## src/rtl/pwm_pkg.sv

```systemverilog
// Shared constants for the single-channel PWM generator.
//   CNT_W_DEF  : default counter / CYCLE / DUTY width (matches the 28-bit PIO out_port)
//   DEAD_W_DEF : default dead-time counter width
//   ST_*       : controller state encodings
package pwm_pkg;

  localparam int unsigned CNT_W_DEF  = 28;
  localparam int unsigned DEAD_W_DEF = 8;

  localparam int unsigned ST_W = 2;

  localparam logic [ST_W-1:0] ST_IDLE = 2'd0;
  localparam logic [ST_W-1:0] ST_LOAD = 2'd1;
  localparam logic [ST_W-1:0] ST_RUN  = 2'd2;

endpackage : pwm_pkg

```

## src/rtl/pwm_deadband.sv

```systemverilog
// Dead-time insertion for a complementary PWM pair.
// Each output rises dead_in ticks after the raw edge that enables it and
// drops at once on the opposite raw edge, so pwm_hi and pwm_lo never overlap.
// A raw phase shorter than dead_in never lets its output rise.
// Ports:
//   clk, reset_n : clock, asynchronous active-low reset
//   active       : generator running; when low both outputs are held low
//   raw          : undelayed PWM level
//   dead_in      : dead-time in ticks
//   pwm_hi       : delayed high-side output (registered)
//   pwm_lo       : delayed low-side output (registered)
module pwm_deadband
  import pwm_pkg::*;
#(
  parameter int unsigned DEAD_W = DEAD_W_DEF
) (
  input  logic              clk,
  input  logic              reset_n,
  input  logic              active,
  input  logic              raw,
  input  logic [DEAD_W-1:0] dead_in,
  output logic              pwm_hi,
  output logic              pwm_lo
);

  logic              raw_q;
  logic [DEAD_W-1:0] tmr;
  logic [DEAD_W-1:0] rem_c;

  // Remaining dead ticks for this tick: reload on any raw edge.
  always_comb begin
    rem_c = tmr;
    if (raw != raw_q) rem_c = dead_in;
  end

  always_ff @(posedge clk or negedge reset_n) begin
    if (!reset_n) begin
      raw_q  <= 1'b0;
      tmr    <= '0;
      pwm_hi <= 1'b0;
      pwm_lo <= 1'b0;
    end else if (!active) begin
      raw_q  <= 1'b0;
      tmr    <= '0;
      pwm_hi <= 1'b0;
      pwm_lo <= 1'b0;
    end else begin
      raw_q  <= raw;
      tmr    <= (rem_c == '0) ? '0 : rem_c - DEAD_W'(1);
      pwm_hi <= raw && (rem_c == '0);
      pwm_lo <= !raw && (rem_c == '0);
    end
  end

endmodule : pwm_deadband

```

## src/rtl/pwm_period_gen.sv

```systemverilog
// Single-channel PWM generator with double-buffered CYCLE/DUTY registers.
// New CYCLE/DUTY values are taken only at a period boundary (glitch-free).
// Optional feature macro: PWM_DEADTIME_EN adds dead_in / pwm_n_out and a
// dead-time stage on the complementary pair.
// Ports:
//   clk, reset_n  : clock, asynchronous active-low reset
//   enable        : run request (level)
//   cycle_in      : period in clk ticks
//   duty_in       : high time in clk ticks
//   dead_in       : dead-time in ticks (PWM_DEADTIME_EN only)
//   pwm_out       : PWM output, one cycle behind cnt_out
//   pwm_n_out     : complementary output (PWM_DEADTIME_EN only)
//   period_strobe : high while cnt_out is on the last tick of a period
//   cnt_out       : current period counter
module pwm_period_gen
  import pwm_pkg::*;
#(
  parameter int unsigned CNT_W = CNT_W_DEF
`ifdef PWM_DEADTIME_EN
  ,
  parameter int unsigned DEAD_W = DEAD_W_DEF
`endif
) (
  input  logic             clk,
  input  logic             reset_n,
  input  logic             enable,
  input  logic [CNT_W-1:0] cycle_in,
  input  logic [CNT_W-1:0] duty_in,
`ifdef PWM_DEADTIME_EN
  input  logic [DEAD_W-1:0] dead_in,
  output logic              pwm_n_out,
`endif
  output logic             pwm_out,
  output logic             period_strobe,
  output logic [CNT_W-1:0] cnt_out
);

  logic [ST_W-1:0]  state, state_nxt;
  logic [CNT_W-1:0] cnt, cnt_nxt;
  logic [CNT_W-1:0] cyc_sh, cyc_nxt;
  logic [CNT_W-1:0] duty_sh, duty_nxt;
  logic             strobe_nxt;
  logic             active_c;
  logic             raw_c;

  // Next-state, counter and shadow-register logic.
  always_comb begin
    state_nxt = state;
    cnt_nxt   = cnt;
    cyc_nxt   = cyc_sh;
    duty_nxt  = duty_sh;
    case (state)
      ST_IDLE: begin
        cnt_nxt = '0;
        if (enable) state_nxt = ST_LOAD;
      end
      ST_LOAD: begin
        cyc_nxt   = cycle_in;
        duty_nxt  = duty_in;
        cnt_nxt   = '0;
        state_nxt = ST_RUN;
      end
      ST_RUN: begin
        if (!enable) begin
          state_nxt = ST_IDLE;
          cnt_nxt   = '0;
        end else if ((cyc_sh == '0) || (cnt == cyc_sh - CNT_W'(1))) begin
          // Zero period reloads every cycle so a new CYCLE starts promptly.
          cnt_nxt  = '0;
          cyc_nxt  = cycle_in;
          duty_nxt = duty_in;
        end else begin
          cnt_nxt = cnt + CNT_W'(1);
        end
      end
      default: begin
        state_nxt = ST_IDLE;
        cnt_nxt   = '0;
      end
    endcase
    // Strobe is registered but lined up with the last tick of the period.
    strobe_nxt = (state_nxt == ST_RUN) && (cyc_nxt != '0) &&
                 (cnt_nxt == cyc_nxt - CNT_W'(1));
  end

  // Raw PWM level for the current tick; dropped at once when enable falls.
  assign active_c = (state == ST_RUN) && enable && (cyc_sh != '0);
  assign raw_c    = active_c && (cnt < duty_sh);

  always_ff @(posedge clk or negedge reset_n) begin
    if (!reset_n) begin
      state         <= ST_IDLE;
      cnt           <= '0;
      cyc_sh        <= '0;
      duty_sh       <= '0;
      period_strobe <= 1'b0;
    end else begin
      state         <= state_nxt;
      cnt           <= cnt_nxt;
      cyc_sh        <= cyc_nxt;
      duty_sh       <= duty_nxt;
      period_strobe <= strobe_nxt;
    end
  end

  assign cnt_out = cnt;

`ifdef PWM_DEADTIME_EN
  pwm_deadband #(
    .DEAD_W (DEAD_W)
  ) u_deadband (
    .clk     (clk),
    .reset_n (reset_n),
    .active  (active_c),
    .raw     (raw_c),
    .dead_in (dead_in),
    .pwm_hi  (pwm_out),
    .pwm_lo  (pwm_n_out)
  );
`else
  always_ff @(posedge clk or negedge reset_n) begin
    if (!reset_n) pwm_out <= 1'b0;
    else          pwm_out <= raw_c;
  end
`endif

endmodule : pwm_period_gen

```

## config.mk

```make
export PLATFORM = ihp-sg13g2
export DESIGN_NAME = pwm_period_gen
export DESIGN_NICKNAME = d
export VERILOG_FILES = /design/src/rtl/pwm_pkg.sv /design/src/rtl/pwm_deadband.sv /design/src/rtl/pwm_period_gen.sv
export SDC_FILE = /design/constraint.sdc
export NUM_CORES = 1
export LEC_CHECK = 0
export ABC_CLOCK_PERIOD_IN_PS = 3350
export BUFFER_PORTS_ARGS = -buffer_cell sg13g2_buf_2
export CORE_MARGIN = 35
export CORE_UTILIZATION = 61
export CTS_CLUSTER_SIZE = 7
export DETAILED_ROUTE_END_ITERATION = 8
export GPL_ROUTABILITY_DRIVEN = 0
export PLACE_DENSITY = 0.8
export SYNTH_ARGS = -nofsm -noshare
export SYNTH_HDL_FRONTEND = slang
export SYNTH_SLANG_ARGS = --single-unit
```

## constraint.sdc

```tcl
create_clock -name clk -period 3.35 [get_ports clk]
set_clock_uncertainty 0.1 [all_clocks]
set_input_delay 0.335 -clock clk [delete_from_list [all_inputs] [get_ports clk]]
set_output_delay 0.335 -clock clk [all_outputs]
set_load 0.05 [all_outputs]
```

==> run summary, run 1 <==
The critical path in this run is classified as register to register. The number of buffers inserted during clock tree synthesis is 17. The remaining design rule violation count is 0. The detail-routed net length per standard cell is approximately 32 um. The post-route fraction of the period consumed by the critical path is 99.2%. In the layout the commonest cells are buf_2 (104), buf_1 (90), dfrbpq_1 (86). The count of max-cap constraint violations is 0. The number of primary I/O pins came out at 89. STA puts the critical path data required time at roughly 3.4 ns.

The number of sinks driven by the clock tree came out at 88. The cell type contributing the most total cell area after synthesis is dfrbpq_1. In this run the worst path has a maximum fanout of 7. Once layout is complete, the cells apart from fillers number approximately 1,000. The number of placement rows is 37. The number of hold-slack violations in the final timing report came out at 0. The H-tree generated during clock tree synthesis spans 4 levels. The summed instance area of the synthesized netlist is approximately 13,000 um2. For this run, the number of Yosys warnings is 1. The initial core utilization is a little under two thirds. The post-layout total power came out at about 0.0048 W. The cell count after synthesis came out at approximately 870. The number of buffers inserted for hold repair after clock tree synthesis is 0. The count of nets left with antenna violations once routing finished came out at 0. The clock transition time at the flip-flop clock pins of the worst setup and hold paths is about 0.030 ns. In this run the static leakage power is roughly 440 nW. For this run, the post-layout net count is 1,069.

The maximum clock path buffer count came out at 2. The register area share after synthesis came out at about a third. The final setup slack of the worst path is approximately 0.026 ns. The most common cell after layout, fill and taps aside is buf_2. In this run the standard cell core region covers 20,200 um2.

The finished layout cell area came out at 14,600 um2. The register bit total from synthesis came out at between 80 and 90. Entering global routing, the biggest net connects 17 pins. A synthesized cell averages 14.6 um2. The actual slew at the worst max-slew pin is ~0.38 ns. The placed standard-cell area came out at about 13,000 um2. The clock tree from TritonCTS is done. The share of final-layout standard cells stronger than drive strength 1 is between 15 and 20%. The tightest min-delay check is of the primary input to register type. The area growth from synthesis to final layout is 13.8%. Detailed routing inserted a total of between 7,000 and 8,000 vias. The final reports fail on fanout limit. The detailed-routing iteration count for the pre-antenna-repair pass came out at 7.

STA puts the critical path data arrival time at roughly 3.4 ns. The total grt overflow came out at 0. The max-fanout violation count is 1. The worst setup slack before clock tree synthesis came out at -0.0650 ns. After legalization and detailed placement, the total HPWL measured about 26 mm. The number of max-slew violations in the final report came out at 0. In the routed layout, each cell is associated on average with a via count of approximately 7.3.

The number of setup violations in the final report is 0. The later-pin clock latency in the skew report came out at around 0.30 ns. The placed cell count is just under 1,000. The number of antenna repair diodes is 0. For this design the ratio of total power to cell area is between 300 and 400 nW/um2. The number of global-route vias before repair came out at slightly below 7,000. The maximum clock frequency is around 300 MHz.

The number of well taps is 0. The worst setup path is launched from a register. The final critical-path required period is roughly 3.3 ns. The floorplan die area came out at between 40,000 and 50,000 um2. The global-route wire length before repair came out at ~49 mm.

After synthesis, the cell types taking the most area are dfrbpq_1 (34%), mux2_1 (7.4%), xnor2_1 (6.9%), xor2_1 (4.2%), o21ai_1 (3.8%). Global routing used a little under a tenth of the available tracks. The number of antenna violations at the first check in global routing came to 0.

The flow ran to the end, but the final reports show violations. Final hold analysis gives a worst-case slack of between 0.1 and 0.15 ns. The net count of the mapped netlist is between 900 and 1,000.

The worst slew slack as a fraction of its limit came out at approximately 85%. The count of buffers inserted at the top-level ports is 88. CTS placed an instance of buf_8 at the clock tree root.

The depth of the worst register-to-register path is 18. The critical path capture point type is a register. The worst vdd rail ir drop is approximately 4.8 mV. The count of distinct cell types in the synthesized netlist came out at 38. The wire length after detailed routing came out at ~33 mm. The worst hold path passes through 3 cells. The x dimension of the die is 215 um. The top cell type's share of synthesized area is 33.7%.

The starting DRC count in detailed routing is 707. The slack of the worst reg-to-reg path is ~0.026 ns. The overall die height is about 210 um.
==> critical path, stage by stage, from the launching register on <==
cell	delay [ns]
dfrbpq_1	0.23
nor4_2	0.18
buf_2	0.16
buf_1	0.11
nand4_1	0.09
buf_2	0.12
nor4_2	0.17
nor3_2	0.13
nor2_2	0.13
nand4_1	0.13
buf_2	0.11
a221oi_1	0.24
or2_2	0.18
nand4_1	0.25
o21ai_1	0.20
nand3_1	0.13
nor4_2	0.20
nand4_1	0.18
nor4_2	0.15
==> routing by layer <==
metal / track usage (%) / up-vias / part of all wire (%) / wire, um
Metal1: - / 3395 / - / -
Metal2: 21.8 / 3420 / 45 / 14700
Metal3: 15.3 / 544 / 46 / 15100
Metal5: 0 / - / 0.39 / 127
Metal4: 0.408 / 23 / 9.0 / 2980
==> synth_stat cells <==
cell type / count
a21oi_1: 34
nor2_1: 63
nor3_2: 2
a221oi_1: 17
buf_1: 45
nor4_2: 4
and4_1: 13
a21oi_2: 1
or3_1: 8
or4_1: 8
nand2_1: 51
and3_2: 2
a21o_1: 5
nor3_1: 32
a22oi_1: 22
xnor2_1: 61
buf_16: 3
or4_2: 1
and2_1: 13
nor2b_1: 30
and3_1: 12
or2_1: 8
buf_4: 9
buf_2: 26
buf_8: 2
nand3b_1: 10
mux2_1: 52
nand2b_2: 1
dfrbpq_1: 88
nand3_1: 32
nand4_1: 29
inv_1: 34
nor2_2: 3
o21ai_1: 53
nand2b_1: 33
nand2_2: 2
nor4_1: 28
xor2_1: 37
==> state kept, by name, indices dropped and copies added, names as in the netlist <==
register,cells
cnt_out,28
cyc_sh,28
duty_sh,28
state,2
period_strobe,1
pwm_out,1
==> power breakdown <==
| part | switching [W] | internal [W] |
|---|---|---|
| logic | 0.000883 | 0.000769 |
| registers | 0.000241 | 0.00186 |
| clock network | 0.000350 | 0.000722 |
| total | 0.00147 | 0.00336 |
==> stage by stage <==
stage | TNS [ns] | utilization [%]
after detailed placement | -0.0650 | 66.6
after global routing | -0.148 | 72.0
after CTS | 0 | 70.7
after floorplan | 0 | -
after global placement | 0 | 66.6
final | 0 | 72.0
==> layout make-up <==
class / instances / area (um2)
Inverter: 34 / 185
Clock inverter: 8 / 43.5
Timing Repair Buffer: 202 / 1760
Multi-Input combinational cell: 667 / 7510
Fill cell: 935 / 5650
Sequential cell: 88 / 4310
Clock buffer: 17 / 749
==> path summary, 6_finish.rpt <==
| path | end | from |
|---|---|---|
| max | period_strobe | cyc_sh[12] |
| min | duty_sh[20] | duty_in[20] |
| max reg2reg | period_strobe | cyc_sh[12] |
| min reg2reg | duty_sh[20] | duty_sh[20] |
| max in group asynchronous | cyc_sh[21] | reset_n |
| min in group asynchronous | cyc_sh[2] | reset_n |
==> what timing repair did <==
| action | in CTS | in global routing |
|---|---|---|
| cloned | 0 | 0 |
| pin swaps | 2 | 26 |
| endpoints found under the setup margin | 1 | 1 |
| setup buffers | 2 | 17 |
| resized for setup | 3 | 27 |
==> cell families (layout without fill, tap and decap cells) <==
family                    after synthesis  after routing  synth area share [%]
and+or+nand+nor                       385            385                  29.0
AOI/OAI and AO/OA                     132            132                  10.6
buffers and inverters                 119            261                  8.29
xor gates and xnor gates               98             98                  11.1
DFF                                    88             88                  33.7
muxes                                  52             52                  7.37
No activity file was read; power rests on OpenSTA's default activity.
==> run 2: changes to the inputs <==
--- a/config.mk
+++ b/config.mk
@@ -12,7 +12,8 @@
 export CTS_CLUSTER_SIZE = 7
 export DETAILED_ROUTE_END_ITERATION = 8
 export GPL_ROUTABILITY_DRIVEN = 0
-export PLACE_DENSITY = 0.8
+export PLACE_DENSITY = 0.84
 export SYNTH_ARGS = -nofsm -noshare
 export SYNTH_HDL_FRONTEND = slang
+export SYNTH_HIERARCHICAL = 1
 export SYNTH_SLANG_ARGS = --single-unit
==> run summary, run 2 <==
The peak per-stage delay on the critical path is approximately 0.24 ns. The number of max-slew violations in the final report came out at 0. The net count reported at finish is about 1,100. Dividing the detail-routed wire length by the instance count gives ~31 um. Sorting the synthesized cells by area gives the leading types as dfrbpq_1 (34%), mux2_1 (7.4%), xnor2_1 (6.9%), xor2_1 (4.2%), o21ai_1 (3.8%). between 80 and 90 I/O pins were placed. The initial core utilization came out at a little under two thirds. The number of nets still failing antenna checks after routing is 0. The remaining design rule violation count is 0. The routed design uses between 2 and 3 mm of Metal4 wire. A synthesized cell averages roughly 15 um2. The top cell type's share of synthesized area is 33.7%. The final-layout worst hold slack is 0.0935 ns.

The global-route wire length before repair came out at approximately 47 mm. The via count is a little over 7,000. The Metal2 routed wirelength after detailed routing came out at between 15 and 20 mm. The pin count of the biggest net entering global routing is 17. The H-tree was split into 4 levels.

The number of sinks driven by the clock tree came out at ~90. After the first detailed-routing iteration, the DRC count stood at 630. STA classifies the critical path endpoint as a register. The global router's overall resource usage came out at a little under a tenth. The area growth from synthesis to final layout came out at 14.0%. The detailed-routing iteration count for the pre-antenna-repair pass is 5. For this run, the leading register cell type out of synthesis is dfrbpq_1. The endpoint arrival time on the critical path is roughly 3.3 ns. The signal on the critical path passes through nor4_2, nand3_1, buf_2, buf_4, buf_1, o21ai_1, nand4_1, and4_1, and3_2, buf_2, a221oi_1, or2_1, buf_2, nand4_1, o21ai_1, nand3_1, nor4_2, nand4_1, nor4_2. The register bit total from synthesis is 88. The clock tree from TritonCTS is done. The worst slew slack as a fraction of its limit is a little under nine tenths. The number of global-route vias before repair is 6,681.

TritonCTS created 17 clock buffers. The most common cell in the synthesized netlist is dfrbpq_1. The flow ran to the end, but the final reports show violations.

The total grt overflow came out at 0. The maximum clock path buffer count came out at 2. The final critical-path required period is 3.23 ns. The clock transition time at the flip-flop clock pins of the worst setup and hold paths is roughly 0.030 ns. The later-pin clock latency in the skew report came out at about 0.30 ns. The register area share after synthesis came out at 33.7%. When the netlist entered floorplanning its net count stood at between 900 and 1,000.

The x dimension of the die came out at about 210 um. The worst setup path is launched from a register. The largest fanout of any net on the critical path came out at 8.

Across the run, the number of max-cap violations was 0. The max-fanout violation count came out at 1. The number of hold buffers added after CTS was 0.

The number of well taps came out at 0. The floorplan die area is around 46,000 um2. The number of antenna repair diodes is 0.

The library cell used as clock root buffer is buf_8. The summed instance area of the synthesized netlist came out at around 13,000 um2. The cell with the largest stage delay on the worst path is nor4_2. The number of hold-slack violations in the final timing report came out at 0. The initialized floorplan defines 37 standard-cell rows.

The number of warning messages in the yosys log is 3. Wire segments on Metal3 add up to between 10 and 15 mm in the final route. Counting instances in the post-synthesis netlist gives the leading cell types as dfrbpq_1 (88), nor2_1 (63), xnor2_1 (61). The overall die height came out at around 210 um. The count of buffers inserted at the top-level ports came out at slightly below 90. The post-route fraction of the period consumed by the critical path came out at 96.4%.

The actual slew at the worst max-slew pin is between 0.3 and 0.4 ns. The total area inside the core boundary comes to about 20,000 um2. The number of antenna violations at the first check in global routing is 0. Detailed placement finished with a half-perimeter wire length of approximately 26 mm. The wire length after detailed routing is between 30 and 40 mm. The endpoint required time on the critical path came out at 3.41 ns. After layout, the worst setup slack is 0.120 ns. Before CTS, the worst setup slack after placement is -0.0176 ns.

The most common cell after layout, fill and taps aside is buf_2. The worst vdd rail ir drop is about 5.1 mV. The power density over the cells came out at 329 nW/um2. The number of setup violations in the final report is 0. The leakage power figure is ~450 nW. Counting distinct cell types in the post-synthesis netlist gives 38.

The final reports fail on fanout limit. The maximum clock frequency is approximately 310 MHz. In the layout the commonest cells are buf_2 (105), buf_1 (102), dfrbpq_1 (87). The worst setup path category is register to register. The tightest min-delay check is of the primary input to register type. The via count normalized by instance count is between 6 and 7. The biggest area contributor in the post-synthesis netlist is dfrbpq_1.

In the synthesized netlist, the number of instances is 874. The share of final-layout standard cells stronger than drive strength 1 came out at 14.8%.
-- run 2: report_power, final --
group / switching [W] / internal [W]
Combinational: 0.000886 / 0.000768
Clock: 0.000338 / 0.000722
Sequential: 0.000215 / 0.00186
Total: 0.00144 / 0.00335
-- run 2: through the flow --
stage / total power [W] / cell area, um2 / util [%] / std cells / TNS (ns)
after floorplan: 0.00329 / 12800 / - / 874 / 0
after global placement: 0.00360 / 13600 / 67.2 / 984 / 0
after detailed placement: 0.00364 / 13600 / 67.2 / 984 / -0.0176
after CTS: 0.00473 / 14400 / 71.2 / 1009 / 0
after global routing: 0.00500 / 14600 / 72.2 / 1027 / -0.0285
final: 0.00479 / 14600 / 72.2 / 1027 / 0
-- run 2: path summary, 6_finish.rpt --
check	start	end	slack, ns	depth (start not counted)
max	cyc_sh[6]	period_strobe	0.12	19
min	duty_in[6]	duty_sh[6]	0.09	3
max reg2reg	cyc_sh[6]	period_strobe	0.12	19
min reg2reg	duty_sh[0]	duty_sh[0]	0.22	1
max in group asynchronous	reset_n	cnt_out[16]	2.18	4
min in group asynchronous	reset_n	cyc_sh[27]	0.19	1
-- run 2: cell families after synthesis --
group | Yosys count | synth area share (%)
and+or+nand+nor | 385 | 29.0
DFF | 88 | 33.7
AOI/OAI and AO/OA | 132 | 10.6
buffers and inverters | 119 | 8.29
xor gates and xnor gates | 98 | 11.1
muxes | 52 | 7.37
-- run 2: area by class of cell --
class | count | area, um2
Clock buffer | 17 | 749
Timing Repair Buffer | 213 | 1820
Sequential cell | 88 | 4310
Multi-Input combinational cell | 667 | 7480
Inverter | 34 | 185
Clock inverter | 8 | 43.5
Fill cell | 922 | 5620
-- run 2: routing by layer --
metal	vias to the layer above	track usage [%]	share of wire, %
Metal3	438	14.4	44
Metal2	3243	22.0	47
Metal4	17	0.465	8.9
Metal5	-	0	0.31
Metal1	3426	-	-
-- run 2: worst max-delay path, delay by kind of cell (launching register included) --
kind,cells,cell delay [ns]
flip-flops,1,0.21
AND/OR/NAND/NOR,11,1.77
buffers and inverters,5,0.50
AO/OA/AOI/OAI,3,0.50
-- run 2: what timing repair did --
action / 4_1_cts / 5_1_grt
setup endpoints to repair: 1 / 1
gates resized for setup: 1 / 19
pin swaps: 0 / 23
setup buffers: 0 / 18
